File: src/rtl/pulse_pkg.sv
// Shared types and helpers for the pulse-family blocks.
// Holds the FSM state type, default width and config sanitisation.
package pulse_pkg;

  localparam int CNT_W_DEF = 32;

  typedef enum logic [1:0] {
    IDLE,
    DELAY,
    HIGH,
    LOW
  } pulse_gen_state_t;

  // Clamp a pulse width to [1, 2^cw-2] so width+1 still fits in cw bits.
  function automatic logic [63:0] san_width(
    input logic [63:0] w,
    input int          cw
  );
    logic [63:0] hi;
    hi = ({64{1'b1}} >> (64 - cw)) - 64'd1;
    if (w == 64'd0) return 64'd1;
    if (w > hi) return hi;
    return w;
  endfunction

  // Guarantee at least one low cycle between pulses.
  function automatic logic [63:0] san_period(
    input logic [63:0] p,
    input logic [63:0] w
  );
    if (p > w) return p;
    return w + 64'd1;
  endfunction

endpackage

File: src/rtl/pulse_train_gen.sv
// Delayed, bounded or free-running fixed-width pulse train generator.
// Define PULSE_TRAIN_GEN_IDX_OUT_EN to expose the pulse_idx port.
module pulse_train_gen
  import pulse_pkg::*;
#(
  parameter int CNT_W = CNT_W_DEF
) (
  input  logic             clk,
  input  logic             rst,
  input  logic             start,
  input  logic             stop,
  input  logic [CNT_W-1:0] delay_num,
  input  logic [CNT_W-1:0] width_num,
  input  logic [CNT_W-1:0] period_num,
  input  logic [CNT_W-1:0] pulse_cnt,
  output logic             pulse_out,
  output logic             busy,
  output logic             done
`ifdef PULSE_TRAIN_GEN_IDX_OUT_EN
  ,
  output logic [CNT_W-1:0] pulse_idx
`endif
);

  pulse_gen_state_t state;

  logic [CNT_W-1:0] ph;
  logic [CNT_W-1:0] emitted;
  logic [CNT_W-1:0] width_q;
  logic [CNT_W-1:0] low_q;
  logic [CNT_W-1:0] cnt_q;

  logic [CNT_W-1:0] w_san;
  logic [CNT_W-1:0] p_san;
  logic             last;

  // Sanitised config, only consumed at start acceptance.
  always_comb begin
    w_san = CNT_W'(san_width(64'(width_num), CNT_W));
    p_san = CNT_W'(san_period(64'(period_num), 64'(w_san)));
  end

  // The pulse just finishing is the final one of a bounded train.
  always_comb begin
    last = (cnt_q != '0) && (emitted == cnt_q);
  end

  // Main FSM; phase counter counts down the current DELAY/HIGH/LOW span.
  always_ff @(posedge clk or posedge rst) begin
    if (rst) begin
      state     <= IDLE;
      ph        <= '0;
      emitted   <= '0;
      width_q   <= '0;
      low_q     <= '0;
      cnt_q     <= '0;
      pulse_out <= 1'b0;
      busy      <= 1'b0;
      done      <= 1'b0;
`ifdef PULSE_TRAIN_GEN_IDX_OUT_EN
      pulse_idx <= '0;
`endif
    end else begin
      done <= 1'b0;
      if (state != IDLE && stop) begin
        state     <= IDLE;
        pulse_out <= 1'b0;
        busy      <= 1'b0;
      end else begin
        unique case (state)
          IDLE: begin
            if (start) begin
              width_q <= w_san;
              low_q   <= p_san - w_san - 1'b1;
              cnt_q   <= pulse_cnt;
              busy    <= 1'b1;
`ifdef PULSE_TRAIN_GEN_IDX_OUT_EN
              pulse_idx <= '0;
`endif
              if (delay_num == '0) begin
                state     <= HIGH;
                ph        <= w_san - 1'b1;
                pulse_out <= 1'b1;
                emitted   <= CNT_W'(1);
              end else begin
                state   <= DELAY;
                ph      <= delay_num - 1'b1;
                emitted <= '0;
              end
            end
          end
          DELAY, LOW: begin
            if (ph == '0) begin
              state     <= HIGH;
              ph        <= width_q - 1'b1;
              pulse_out <= 1'b1;
              emitted   <= emitted + 1'b1;
`ifdef PULSE_TRAIN_GEN_IDX_OUT_EN
              pulse_idx <= emitted;
`endif
            end else begin
              ph <= ph - 1'b1;
            end
          end
          HIGH: begin
            if (ph == '0) begin
              pulse_out <= 1'b0;
              if (last) begin
                state <= IDLE;
                busy  <= 1'b0;
                done  <= 1'b1;
              end else begin
                state <= LOW;
                ph    <= low_q;
              end
            end else begin
              ph <= ph - 1'b1;
            end
          end
        endcase
      end
    end
  end

endmodule

File: config.mk
export PLATFORM = asap7
export DESIGN_NAME = pulse_train_gen
export DESIGN_NICKNAME = d
export VERILOG_FILES = /design/src/rtl/pulse_pkg.sv /design/src/rtl/pulse_train_gen.sv
export SDC_FILE = /design/constraint.sdc
export NUM_CORES = 1
export LEC_CHECK = 0
export BUFFER_PORTS_ARGS = -buffer_cell BUFx2_ASAP7_75t_R
export CAP_MARGIN = 5
export CORE_ASPECT_RATIO = 0.7
export CORE_MARGIN = 3
export CORE_UTILIZATION = 49
export CORNER = BC
export DETAILED_ROUTE_END_ITERATION = 12
export PLACE_DENSITY = 0.69
export SYNTH_ARGS = -nofsm -noshare
export SYNTH_HDL_FRONTEND = slang
export SYNTH_SLANG_ARGS = --single-unit
File: constraint.sdc
# times in ps, capacitances in fF
create_clock -name clk -period 690 [get_ports clk]
set_input_delay 0 -clock clk [delete_from_list [all_inputs] [get_ports clk]]
set_output_delay 0 -clock clk [all_outputs]
set_load 5 [all_outputs]
==> results of run 1 <==
power groups by stage:
stage	Sequential (W)	Combinational [W]	Clock [W]
6_report	0.000764	0.00119	0.000433
5_1_grt	0.000772	0.00123	0.000446
4_1_cts	0.000756	0.00117	0.000434
3_5_place_dp	0.000762	0.00105	0
3_3_place_gp	0.000761	0.00105	0
2_1_floorplan	0.000724	0.000962	0
logic make-up after synthesis:
| kind of cell | Yosys count | share of synthesized area [%] |
|---|---|---|
| AO/OA/AOI/OAI | 503 | 27.2 |
| XOR/XNOR | 173 | 13.0 |
| adder cells (fa/ha/maj) | 12 | 0.806 |
| buffers and inverters | 197 | 5.46 |
| flip-flops | 165 | 29.3 |
| other | 1 | 0.0205 |
| AND/OR/NAND/NOR | 554 | 24.2 |
worst max-delay path, cell delays in order (launching register included):
cell and delay (ps):
DFFASRHQNx1 56, AND5x1 43, AND5x2 36, AND4x2 34, AND5x2 35, AND3x2 40
NAND2x2 19, OA21x2 35, OR4x1 48, OR3x1 36, OR3x1 31, OR3x1 30
OR3x1 32, OR3x1 32, OR3x1 26, XNOR2x2 23, AND2x4 14
registers in the layout, indices dropped and copies added, names as in the netlist:
register   count
busy           1
cnt_q         32
done           1
emitted       32
low_q         32
ph            32
pulse_out      1
state          2
width_q       32
area by class of cell:
cell class	count	area (um^2)	share of cell area [%]
clock buffers	20	5.95	2.32
repair buffers	434	31.9	12.4
tie cells	165	7.22	2.81
multi-input cells	1242	139	54.2
inverters	104	4.58	1.78
well taps	126	3.67	1.43
flip-flops and latches	165	62.5	24.3
clock inverters	10	1.68	0.653
metrics by stage:
step           setup WS [ps]  std cells  util (%)
4_1_cts                  107       2266      60.7
6_report                98.0       2266      60.7
3_5_place_dp             108       1943      53.8
5_1_grt                 90.2       2266      60.7
2_1_floorplan            171       1769         -
3_3_place_gp             115       1943      53.8
worst paths after layout:
path | from | end | cells past startpoint
setup / recovery | ph[0]$_DFFE_PP0P_ | emitted[31]$_DFFE_PP0P_ | 16
hold reg to reg | low_q[1]$_DFFE_PP0P_ | low_q[1]$_DFFE_PP0P_ | 1
min in group asynchronous | rst | width_q[22]$_DFFE_PP0P_ | 6
hold / removal | stop | done$_DFF_PP0_ | 6
max in group asynchronous | rst | width_q[26]$_DFFE_PP0P_ | 7
setup reg to reg | ph[0]$_DFFE_PP0P_ | emitted[31]$_DFFE_PP0P_ | 16
layer usage:
| metal | global-route usage (%) | vias to the layer above |
|---|---|---|
| M1 | - | 6613 |
| M6 | 0.420 | 2 |
| M7 | 0 | - |
| M4 | 3.45 | 178 |
| M5 | 3.48 | 6 |
| M3 | 16.7 | 1598 |
| M2 | 25.4 | 10182 |
repair_timing:
item | CTS | global route
hold buffers | 293 | 0
endpoints found under the hold margin | 148 | 0
setup buffers | 0 | 0
synth_stat cells, types with 10 or more instances:
library cell / n / share of area, %
AND4x1: 35 / 1.7
OR5x1: 13 / 0.71
OR4x1: 23 / 1.1
OR3x1: 48 / 2.0
XNOR2x2: 115 / 8.6
AOI21x1: 35 / 1.9
MAJx2: 10 / 0.61
AO22x1: 17 / 1.0
BUFx3: 12 / 0.49
OAI22x1: 11 / 0.75
AND5x1: 17 / 0.93
AND3x1: 86 / 3.5
BUFx2: 78 / 2.7
DFFASRHQNx1: 165 / 29
AOI22x1: 11 / 0.75
OR2x2: 52 / 2.1
OA211x2: 70 / 3.8
OAI21x1: 38 / 2.1
AO221x1: 21 / 1.4
NAND2x1: 132 / 5.4
NOR2x1: 52 / 2.1
INVx1: 104 / 2.1
OA21x2: 128 / 6.1
XOR2x2: 58 / 4.4
AO21x1: 120 / 4.9
AND2x2: 78 / 3.2
==> results by group, run 1 <==
Yosys
  – Synthesis-stage register bit count: between 150 and 200
  – Synth unique cells: 47
  – Syn_area_per_cell: 0.133 um^2
  – Syn. warnings: 1
  – Ys async rst share: 100%
  – Top FF cell, synth: DFFASRHQNx1
  – Mapped Cells: 1605
  – Register area share after synthesis: between 20% and 30%
  – Post-Syn Area: 214 um^2

Die
  – IO Count: around 140
  – Core Area: 423 um^2
  – Die Area: between 700 and 800 um^2
  – Starting Density: 50.4%
  – Die height: 23.5 um
  – Core Rows: 63
  – Die X: 31.0 um

Global route
  – Vias in the first global route: 16024
  – First-pass GRT wire length: 9.26 mm
  – GR Util All Layers: roughly 10%
  – Gr ovfl total: 0
  – Pin count of the biggest net entering global routing: around 130

Route
  – Drt pass-1 iters: 4
  – Final ANT Viol Nets: 0
  – Routed WL: about 6.2 mm
  – DR WL/cell: 2.75 um
  – DRC Markers: 0
  – Initial DRC count: 512
  – M2 Wirelength: roughly 2.3 mm
  – Vias per std cell: ~8.2
  – M4 wire len: around 1 mm
  – M3 wire length: 2.58 mm
  – Vias after detailed routing: roughly 19000

Critical path
  – Critical path required time: roughly 740 ps
  – R2R Setup Slk: about 98 ps
  – Crit path max fanout: 12
  – Worst setup SP type: flip-flop
  – Kind of end point of the critical path: flip-flop
  – CP Class: reg2reg
  – Crit path DAT: between 600 and 700 ps

Finish
  – Area Overhead vs Synth: 20.3%
  – Nets: around 2300
  – Fill count: 2162
  – Fraction of layout cells with a size suffix above 1: approximately 48%
  – Fin area: around 260 um^2
  – Most common cell after layout, fill and taps aside: BUFx2
  – Most frequent cells in the layout: 427 x BUFx2, 165 x DFFASRHQNx1, 165 x TIEHIx1, 131 x NAND2x1, 128 x OA21x2
  – Inserted Diodes: 0

Timing
  – Worst-Margin Slew: 311 ps
  – RSZ-0062 raised after global routing: no
  – Max Clk Rate: between 1.5 and 2 GHz
  – Post-route clock skew: about 8 ps
  – Setup tns final: 0 ps
  – Period minus WS final: about 600 ps
  – Hold_ws: 3.34 ps
  – Max Slew Vio Count: 0
  – Final setup viols: 0
  – Final Hold Fails: 0
  – Slew headroom: under 10%
  – Crit share post-route: 85.8%

Clocking
  – CTS Sinks: 165
  – Clock latency on the worst-skew pair: between 60 and 70 ps
  – CTS buffer count: 17
  – CTS Buffer Depth: 2
  – Worst-path clk slew: ~11 ps
  – Clk root buf: BUFx8
  – Resize count post-CTS: 0
  – Htree depth: 4
  – CTS tree: done

Power
  – Pwr dens: between 9000 and 10000 nW/um^2
  – VDD IR max: approximately 4.3 mV
  – Clock Power Share: between 10% and 20%
  – Gate power share: between 40 and 50%
  – Int Pwr: roughly 0.0015 W
  – P_leak: approximately 150 nW
  – Switching power: between 0.0008 and 0.0009 W
  – Total power: ~0.0024 W
  – Seq pwr share: between 30 and 40%
  – Sw Share: 36.8%

Run
  – Max Cap Violations: 0

Placement
  – Post-DP Area: 228 um^2
  – Port Buffer Count: roughly 130
  – Post-DP HPWL: 4.50 mm
  – Final Wtd Congestion: 0.618

Status
  – Status: completed

Hold path
  – Min-delay worst type: in2reg
(Power assumes the default switching activity.)
==> run 2, diff against run 1 <==
CELL_PAD_IN_SITES_DETAIL_PLACEMENT = 1   (was unset)
CELL_PAD_IN_SITES_GLOBAL_PLACEMENT = 1   (was unset)
GPL_ROUTABILITY_DRIVEN = 0   (was unset)
PLACE_DENSITY = unset   (was 0.69)
PLACE_DENSITY_LB_ADDON = 0.1   (was unset)
==> results by group, run 2 (synthesized netlist as in run 1, its figures left out) <==
Finish
  – Fill count: between 3000 and 4000
  – Most common cell after layout, fill and taps aside: BUFx2
  – Fin area: 257 um^2
  – Nets: 2272
  – Most frequent cells in the layout: 438 x BUFx2, 165 x DFFASRHQNx1, 165 x TIEHIx1, 131 x NAND2x1, 128 x OA21x2
  – Area Overhead vs Synth: 20.4%
  – Non-filler cells, final: ~2300
  – Inserted Diodes: 0
  – Fraction of layout cells with a size suffix above 1: approximately 48%

Die
  – Core Area: roughly 420 um^2
  – IO Count: roughly 140
  – Die Area: about 730 um^2
  – Die height: ~23 um
  – Die X: a little over 30 um
  – Core Rows: 63
  – Starting Density: 50.4%

Global route
  – Pin count of the biggest net entering global routing: ~110
  – Vias in the first global route: 16933
  – First-pass GRT wire length: just over 10 mm
  – GR Util All Layers: between 10% and 20%
  – Gr ovfl total: 0

Route
  – Final ANT Viol Nets: 0
  – DRC Markers: 0
  – Routed WL: 7.08 mm
  – Vias after detailed routing: 18767
  – Initial DRC count: roughly 440
  – DR WL/cell: approximately 3.1 um
  – Drt pass-1 iters: 6
  – Vias per std cell: between 8 and 9

Timing
  – Setup tns final: 0 ps
  – Final Hold Fails: 0
  – Max Slew Vio Count: 0
  – Max Clk Rate: ~1.7 GHz
  – Final setup viols: 0
  – Post-route clock skew: 6.51 ps
  – Period minus WS final: roughly 600 ps
  – Slew headroom: 22.5%
  – Crit share post-route: between 80 and 90%
  – RSZ-0062 raised after global routing: no
  – Worst-Margin Slew: roughly 250 ps

Hold path
  – Min-delay worst type: in2reg

Power
  – P_leak: 148 nW
  – VDD IR max: between 4 and 5 mV
  – Pwr dens: 9420 nW/um^2

Critical path
  – Worst setup SP type: flip-flop
  – Critical path required time: ~740 ps
  – R2R Setup Slk: between 90 and 100 ps
  – Crit path DAT: around 640 ps
  – Kind of end point of the critical path: flip-flop
  – Crit path max fanout: 12
  – CP Class: reg2reg

Clocking
  – CTS tree: done
  – CTS Sinks: between 150 and 200
  – Clock latency on the worst-skew pair: 64 ps
  – Worst-path clk slew: approximately 11 ps
  – CTS buffer count: 17
  – Resize count post-CTS: 0
  – Htree depth: 4
  – CTS Buffer Depth: 2
  – Clk root buf: BUFx8

Placement
  – Post-DP HPWL: between 5 and 6 mm
  – Port Buffer Count: 134
  – Post-DP Area: 228 um^2
  – Placed Instances: a little under 2000

Run
  – Max Cap Violations: 0

Status
  – Status: completed
run 2: cell types whose count changed in the layout (fill, tap and decap cells not counted):
cell	before	now
BUFx2	427	438
INVx4	2	5
CKINVDCx6p67	1	0
BUFx12	2	4
BUFx3	4	5
INVx5	5	3
BUFx8	2	1
CKINVDCx5p33	2	0
run 2: metal layers:
metal  vias up  wire length [um]  GRT usage (%)
M1        6632                 -              -
M2       10465              2640           28.0
M3        1503              3010           19.8
M4         150              1110           4.40
M5          11               305           3.39
M6           6                 6              0
M7           -                 0              0
run 2: layout make-up:
| class | instances | area [um^2] | share of cell area, % |
|---|---|---|---|
| inverters | 104 | 4.58 | 1.78 |
| tie cells | 165 | 7.22 | 2.81 |
| multi-input cells | 1242 | 139 | 54.2 |
| clock inverters | 8 | 0.744 | 0.289 |
| flip-flops and latches | 165 | 62.5 | 24.3 |
| clock buffers | 24 | 6.46 | 2.51 |
| well taps | 126 | 3.67 | 1.43 |
| repair buffers | 443 | 32.6 | 12.7 |
run 2: timing repair:
action,CTS,global route
hold buffers,300,1
endpoints found under the hold margin,153,1
setup buffers,0,0
run 2: worst paths after layout:
check                                     start                      end  depth (start not counted)
setup / recovery              ph[0]$_DFFE_PP0P_  emitted[31]$_DFFE_PP0P_                         16
hold / removal                    period_num[0]     low_q[0]$_DFFE_PP0P_                          5
setup reg to reg              ph[0]$_DFFE_PP0P_  emitted[31]$_DFFE_PP0P_                         16
hold reg to reg            low_q[1]$_DFFE_PP0P_     low_q[1]$_DFFE_PP0P_                          1
max in group asynchronous                   rst  width_q[15]$_DFFE_PP0P_                          8
min in group asynchronous                   rst     low_q[9]$_DFFE_PP0P_                          7
run 2: worst max-delay path: stages (launching register included):
cell and delay [ps]:
DFFASRHQNx1 55, AND5x1 42, AND5x2 36, AND4x2 35
AND5x2 35, AND3x2 39, NAND2x2 19, OA21x2 35
OR4x1 49, OR3x1 37, OR3x1 31, OR3x1 31
OR3x1 32, OR3x1 32, OR3x1 27, XNOR2x2 23
AND2x4 14
run 2: stage by stage:
stage	util [%]	hold WS [ps]	setup WS, ps	total power, W
final	60.7	1.91	93.1	0.00242
after global routing	60.7	1.11	84.8	0.00248
after detailed placement	53.9	16.6	107	0.00183
after CTS	60.7	0.00614	104	0.00239
after floorplan	-	1.64	171	0.00169
after global placement	53.9	16.4	115	0.00182
run 2: where the power goes:
| part | internal, W | switching (W) |
|---|---|---|
| clock network | 0.000273 | 0.000171 |
| logic | 0.000690 | 0.000522 |
| registers | 0.000560 | 0.000207 |
==> run 3, diff against run 2 <==
ABC_AREA = 1   (was unset)
BUFFER_PORTS_ARGS = -buffer_cell BUFx3_ASAP7_75t_R   (was -buffer_cell BUFx2_ASAP7_75t_R)
==> results by group, run 3 <==
Clocking
  – CTS Buffer Depth: 2
  – Resize count post-CTS: 0
  – Clock latency on the worst-skew pair: 65 ps
  – Clk root buf: BUFx8
  – Worst-path clk slew: 16 ps
  – CTS tree: done
  – CTS Sinks: ~170
  – Htree depth: 4
  – CTS buffer count: 17
  – CTS hold repair buffers: ~340
  – Setup Buffers After CTS: 0

Die
  – Die height: around 26 um
  – Die X: 33.9 um
  – IO Count: 135
  – Core Rows: a little over 70
  – Starting Density: between 40% and 50%
  – Core Area: ~530 um^2
  – Die Area: roughly 870 um^2

Route
  – Final ANT Viol Nets: 0
  – DRC Markers: 0
  – Routed WL: just under 8 mm
  – DR WL/cell: 2.61 um
  – Vias after detailed routing: around 22000
  – Vias per std cell: 7.37
  – Drt pass-1 iters: 4
  – Initial DRC count: 353

Hold path
  – Hold depth: 6
  – Min-delay worst type: in2reg
  – Min-delay src: period_num[15]

Timing
  – Post-route clock skew: 8.05 ps
  – Setup tns final: 0 ps
  – RSZ-0062 raised after global routing: no
  – Final setup viols: 0
  – Final Hold Fails: 0
  – Max Slew Vio Count: 12
  – Slew headroom: -1.20%
  – Worst-Margin Slew: about 320 ps
  – Max Clk Rate: 1.77 GHz
  – Period minus WS final: 564 ps
  – Crit share post-route: 81.8%

Finish
  – Multi-input gate area: roughly 180 um^2
  – Area Overhead vs Synth: 18.2%
  – Nets: about 3000
  – Fill count: 4255
  – Most common cell after layout, fill and taps aside: BUFx2
  – Fraction of layout cells with a size suffix above 1: about 30%
  – Most frequent cells in the layout: 344 x BUFx2, 338 x NOR2x1, 277 x INVx1, 268 x NAND2x1, 192 x AOI21x1
  – Register area: around 63 um^2
  – Inserted Diodes: 0

Critical path
  – Crit path cell chain: BUFx2 -> BUFx2 -> BUFx3 -> NAND2x1 -> NOR2x1 -> NAND2x1 -> NOR2x1 -> AOI21x1 -> OAI21x1 -> AND2x2 -> NAND2x2 -> OAI21x1 -> BUFx6f -> NOR2x1 -> AOI211x1 -> INVx2 -> NAND2x1 -> NOR2x1 -> NAND2x1 -> OAI21x1 -> INVx1 -> AOI21x1 -> OAI21x1 -> NAND2x1
  – Crit path max-delay family: simple AND/OR/NAND/NOR gates
  – Setup crit start: width_num[6]
  – WP buf/inv: 6
  – RR Startpoint: ph[0]$_DFFE_PP0P_
  – Kind of end point of the critical path: flip-flop
  – R2R Setup Slk: 164 ps
  – Stages on worst setup path: 24
  – Critical path required time: between 700 and 800 ps
  – Crit path max fanout: 74
  – Crit-path slowest cell: NOR2x1
  – CP Class: in2reg
  – Crit path largest cell delay: between 40 and 50 ps
  – Most Frequent Cell on Critical Path: NAND2x1
  – Worst r2r path cells: 19
  – Crit path DAT: 606 ps
  – Worst setup SP type: input pin

Yosys
  – Post-Syn Area: between 200 and 300 um^2
  – Synth top area share: between 20% and 30%
  – Syn_area_per_cell: 0.120 um^2
  – Commonest cells in the netlist: 338 x NOR2x1, 278 x INVx1, 268 x NAND2x1, 192 x AOI21x1, 175 x AO21x1
  – Synth unique cells: 46
  – Synthesis-stage register bit count: between 150 and 200
  – Top cells by area, synth: DFFASRHQNx1 23%, NOR2x1 11%, NAND2x1 8.8%, AOI21x1 8.4%, OAI21x1 6.2%
  – Mapped Cells: about 2200
  – Register area share after synthesis: 23.4%
  – Cell taking the most area after synthesis: DFFASRHQNx1
  – Syn. warnings: 1
  – Top FF cell, synth: DFFASRHQNx1
  – Most numerous cell in the Yosys netlist: NOR2x1
  – Ys async rst share: 100%

Power
  – VDD IR max: between 3 and 4 mV
  – Pwr dens: about 8600 nW/um^2
  – P_leak: 171 nW
  – Total power: 0.00270 W

Placement
  – Port Buffer Count: 134
  – Post-DP HPWL: 5.72 mm

Status
  – Violated checks: slew limit
  – Status: complete, but fails checks

Global route
  – GR Util All Layers: between 10% and 20%
  – Gr ovfl total: 0
  – First-pass GRT wire length: ~12 mm
  – Vias in the first global route: approximately 21000
  – Pin count of the biggest net entering global routing: about 110

Run
  – Max Cap Violations: 0
-- run 3: cell count changes after synthesis, sizes merged, moves of 45 or more --
cell | previous run | this run
XNOR2 | 115 | 40
NOR2 | 52 | 351
OR3 | 48 | 3
OAI21 | 38 | 142
OA211 | 70 | 11
AOI21 | 35 | 192
NAND3 | 7 | 62
NOR3 | 3 | 55
INV | 104 | 289
AO21 | 120 | 175
NAND2 | 133 | 278
AND3 | 87 | 41
OA21 | 128 | 32
-- run 3: cells by family after synthesis --
kind of cell             Yosys count  share of synthesized area, %
AND/OR/NAND/NOR                  923                          34.6
other                              1                        0.0164
buffers and inverters            392                          8.61
XOR/XNOR                         132                          7.93
adder cells (fa/ha/maj)            5                         0.300
AO/OA/AOI/OAI                    604                          25.2
flip-flops                       165                          23.4
-- run 3: worst paths after layout --
kind | to
worst max register to register | ph[3]$_DFFE_PP0P_
worst min register to register | pulse_out$_DFFE_PP0P_
max in group asynchronous | width_q[6]$_DFFE_PP0P_
worst min-delay path | low_q[15]$_DFFE_PP0P_
min in group asynchronous | emitted[31]$_DFFE_PP0P_
worst max-delay path | low_q[29]$_DFFE_PP0P_
-- run 3: cell type report --
cell class                 count  share of cell area [%]
multi-input combinational   1664                    57.5
tap                          178                    1.64
tie                          165                    2.29
clock inverter                14                   0.707
sequential                   165                    19.8
clock buffer                  17                    1.68
inverter                     289                    4.09
timing repair buffer         496                    12.3
-- run 3: per-layer routing --
layer	up-vias	wire length (um)	track usage, %
M7	-	0	0
M6	0	6	0
M5	8	245	2.18
M4	144	819	2.76
M3	1229	3690	21.3
M2	12441	3050	25.5
M1	8199	-	-
-- run 3: power by group --
| group | total (W) | internal (W) | switching, W |
|---|---|---|---|
| logic | 0.00155 | 0.000714 | 0.000839 |
| clock network | 0.000422 | 0.000236 | 0.000185 |
| registers | 0.000729 | 0.000542 | 0.000188 |
-- run 3: per-stage QoR --
| stage | utilization [%] | instance area, um^2 | setup WS (ps) | hold slack [ps] | instances |
|---|---|---|---|---|---|
| floorplan | - | 274 | 263 | 2.92 | 2386 |
| global placement | 52.9 | 283 | 170 | 13.9 | 2612 |
| detailed placement | 53.0 | 283 | 163 | 14.1 | 2613 |
| CTS | 59.1 | 316 | 175 | 0.0432 | 2988 |
| global route | 59.1 | 316 | 154 | 0.705 | 2988 |
| finish | 59.1 | 316 | 126 | 1.08 | 2988 |
-- run 3: worst min-delay path, stage by stage --
cell,delay [ps]
BUFx3,14
NOR2x1,9
AOI211x1,10
NOR2x1,12
XOR2x2,20
AO21x1,14
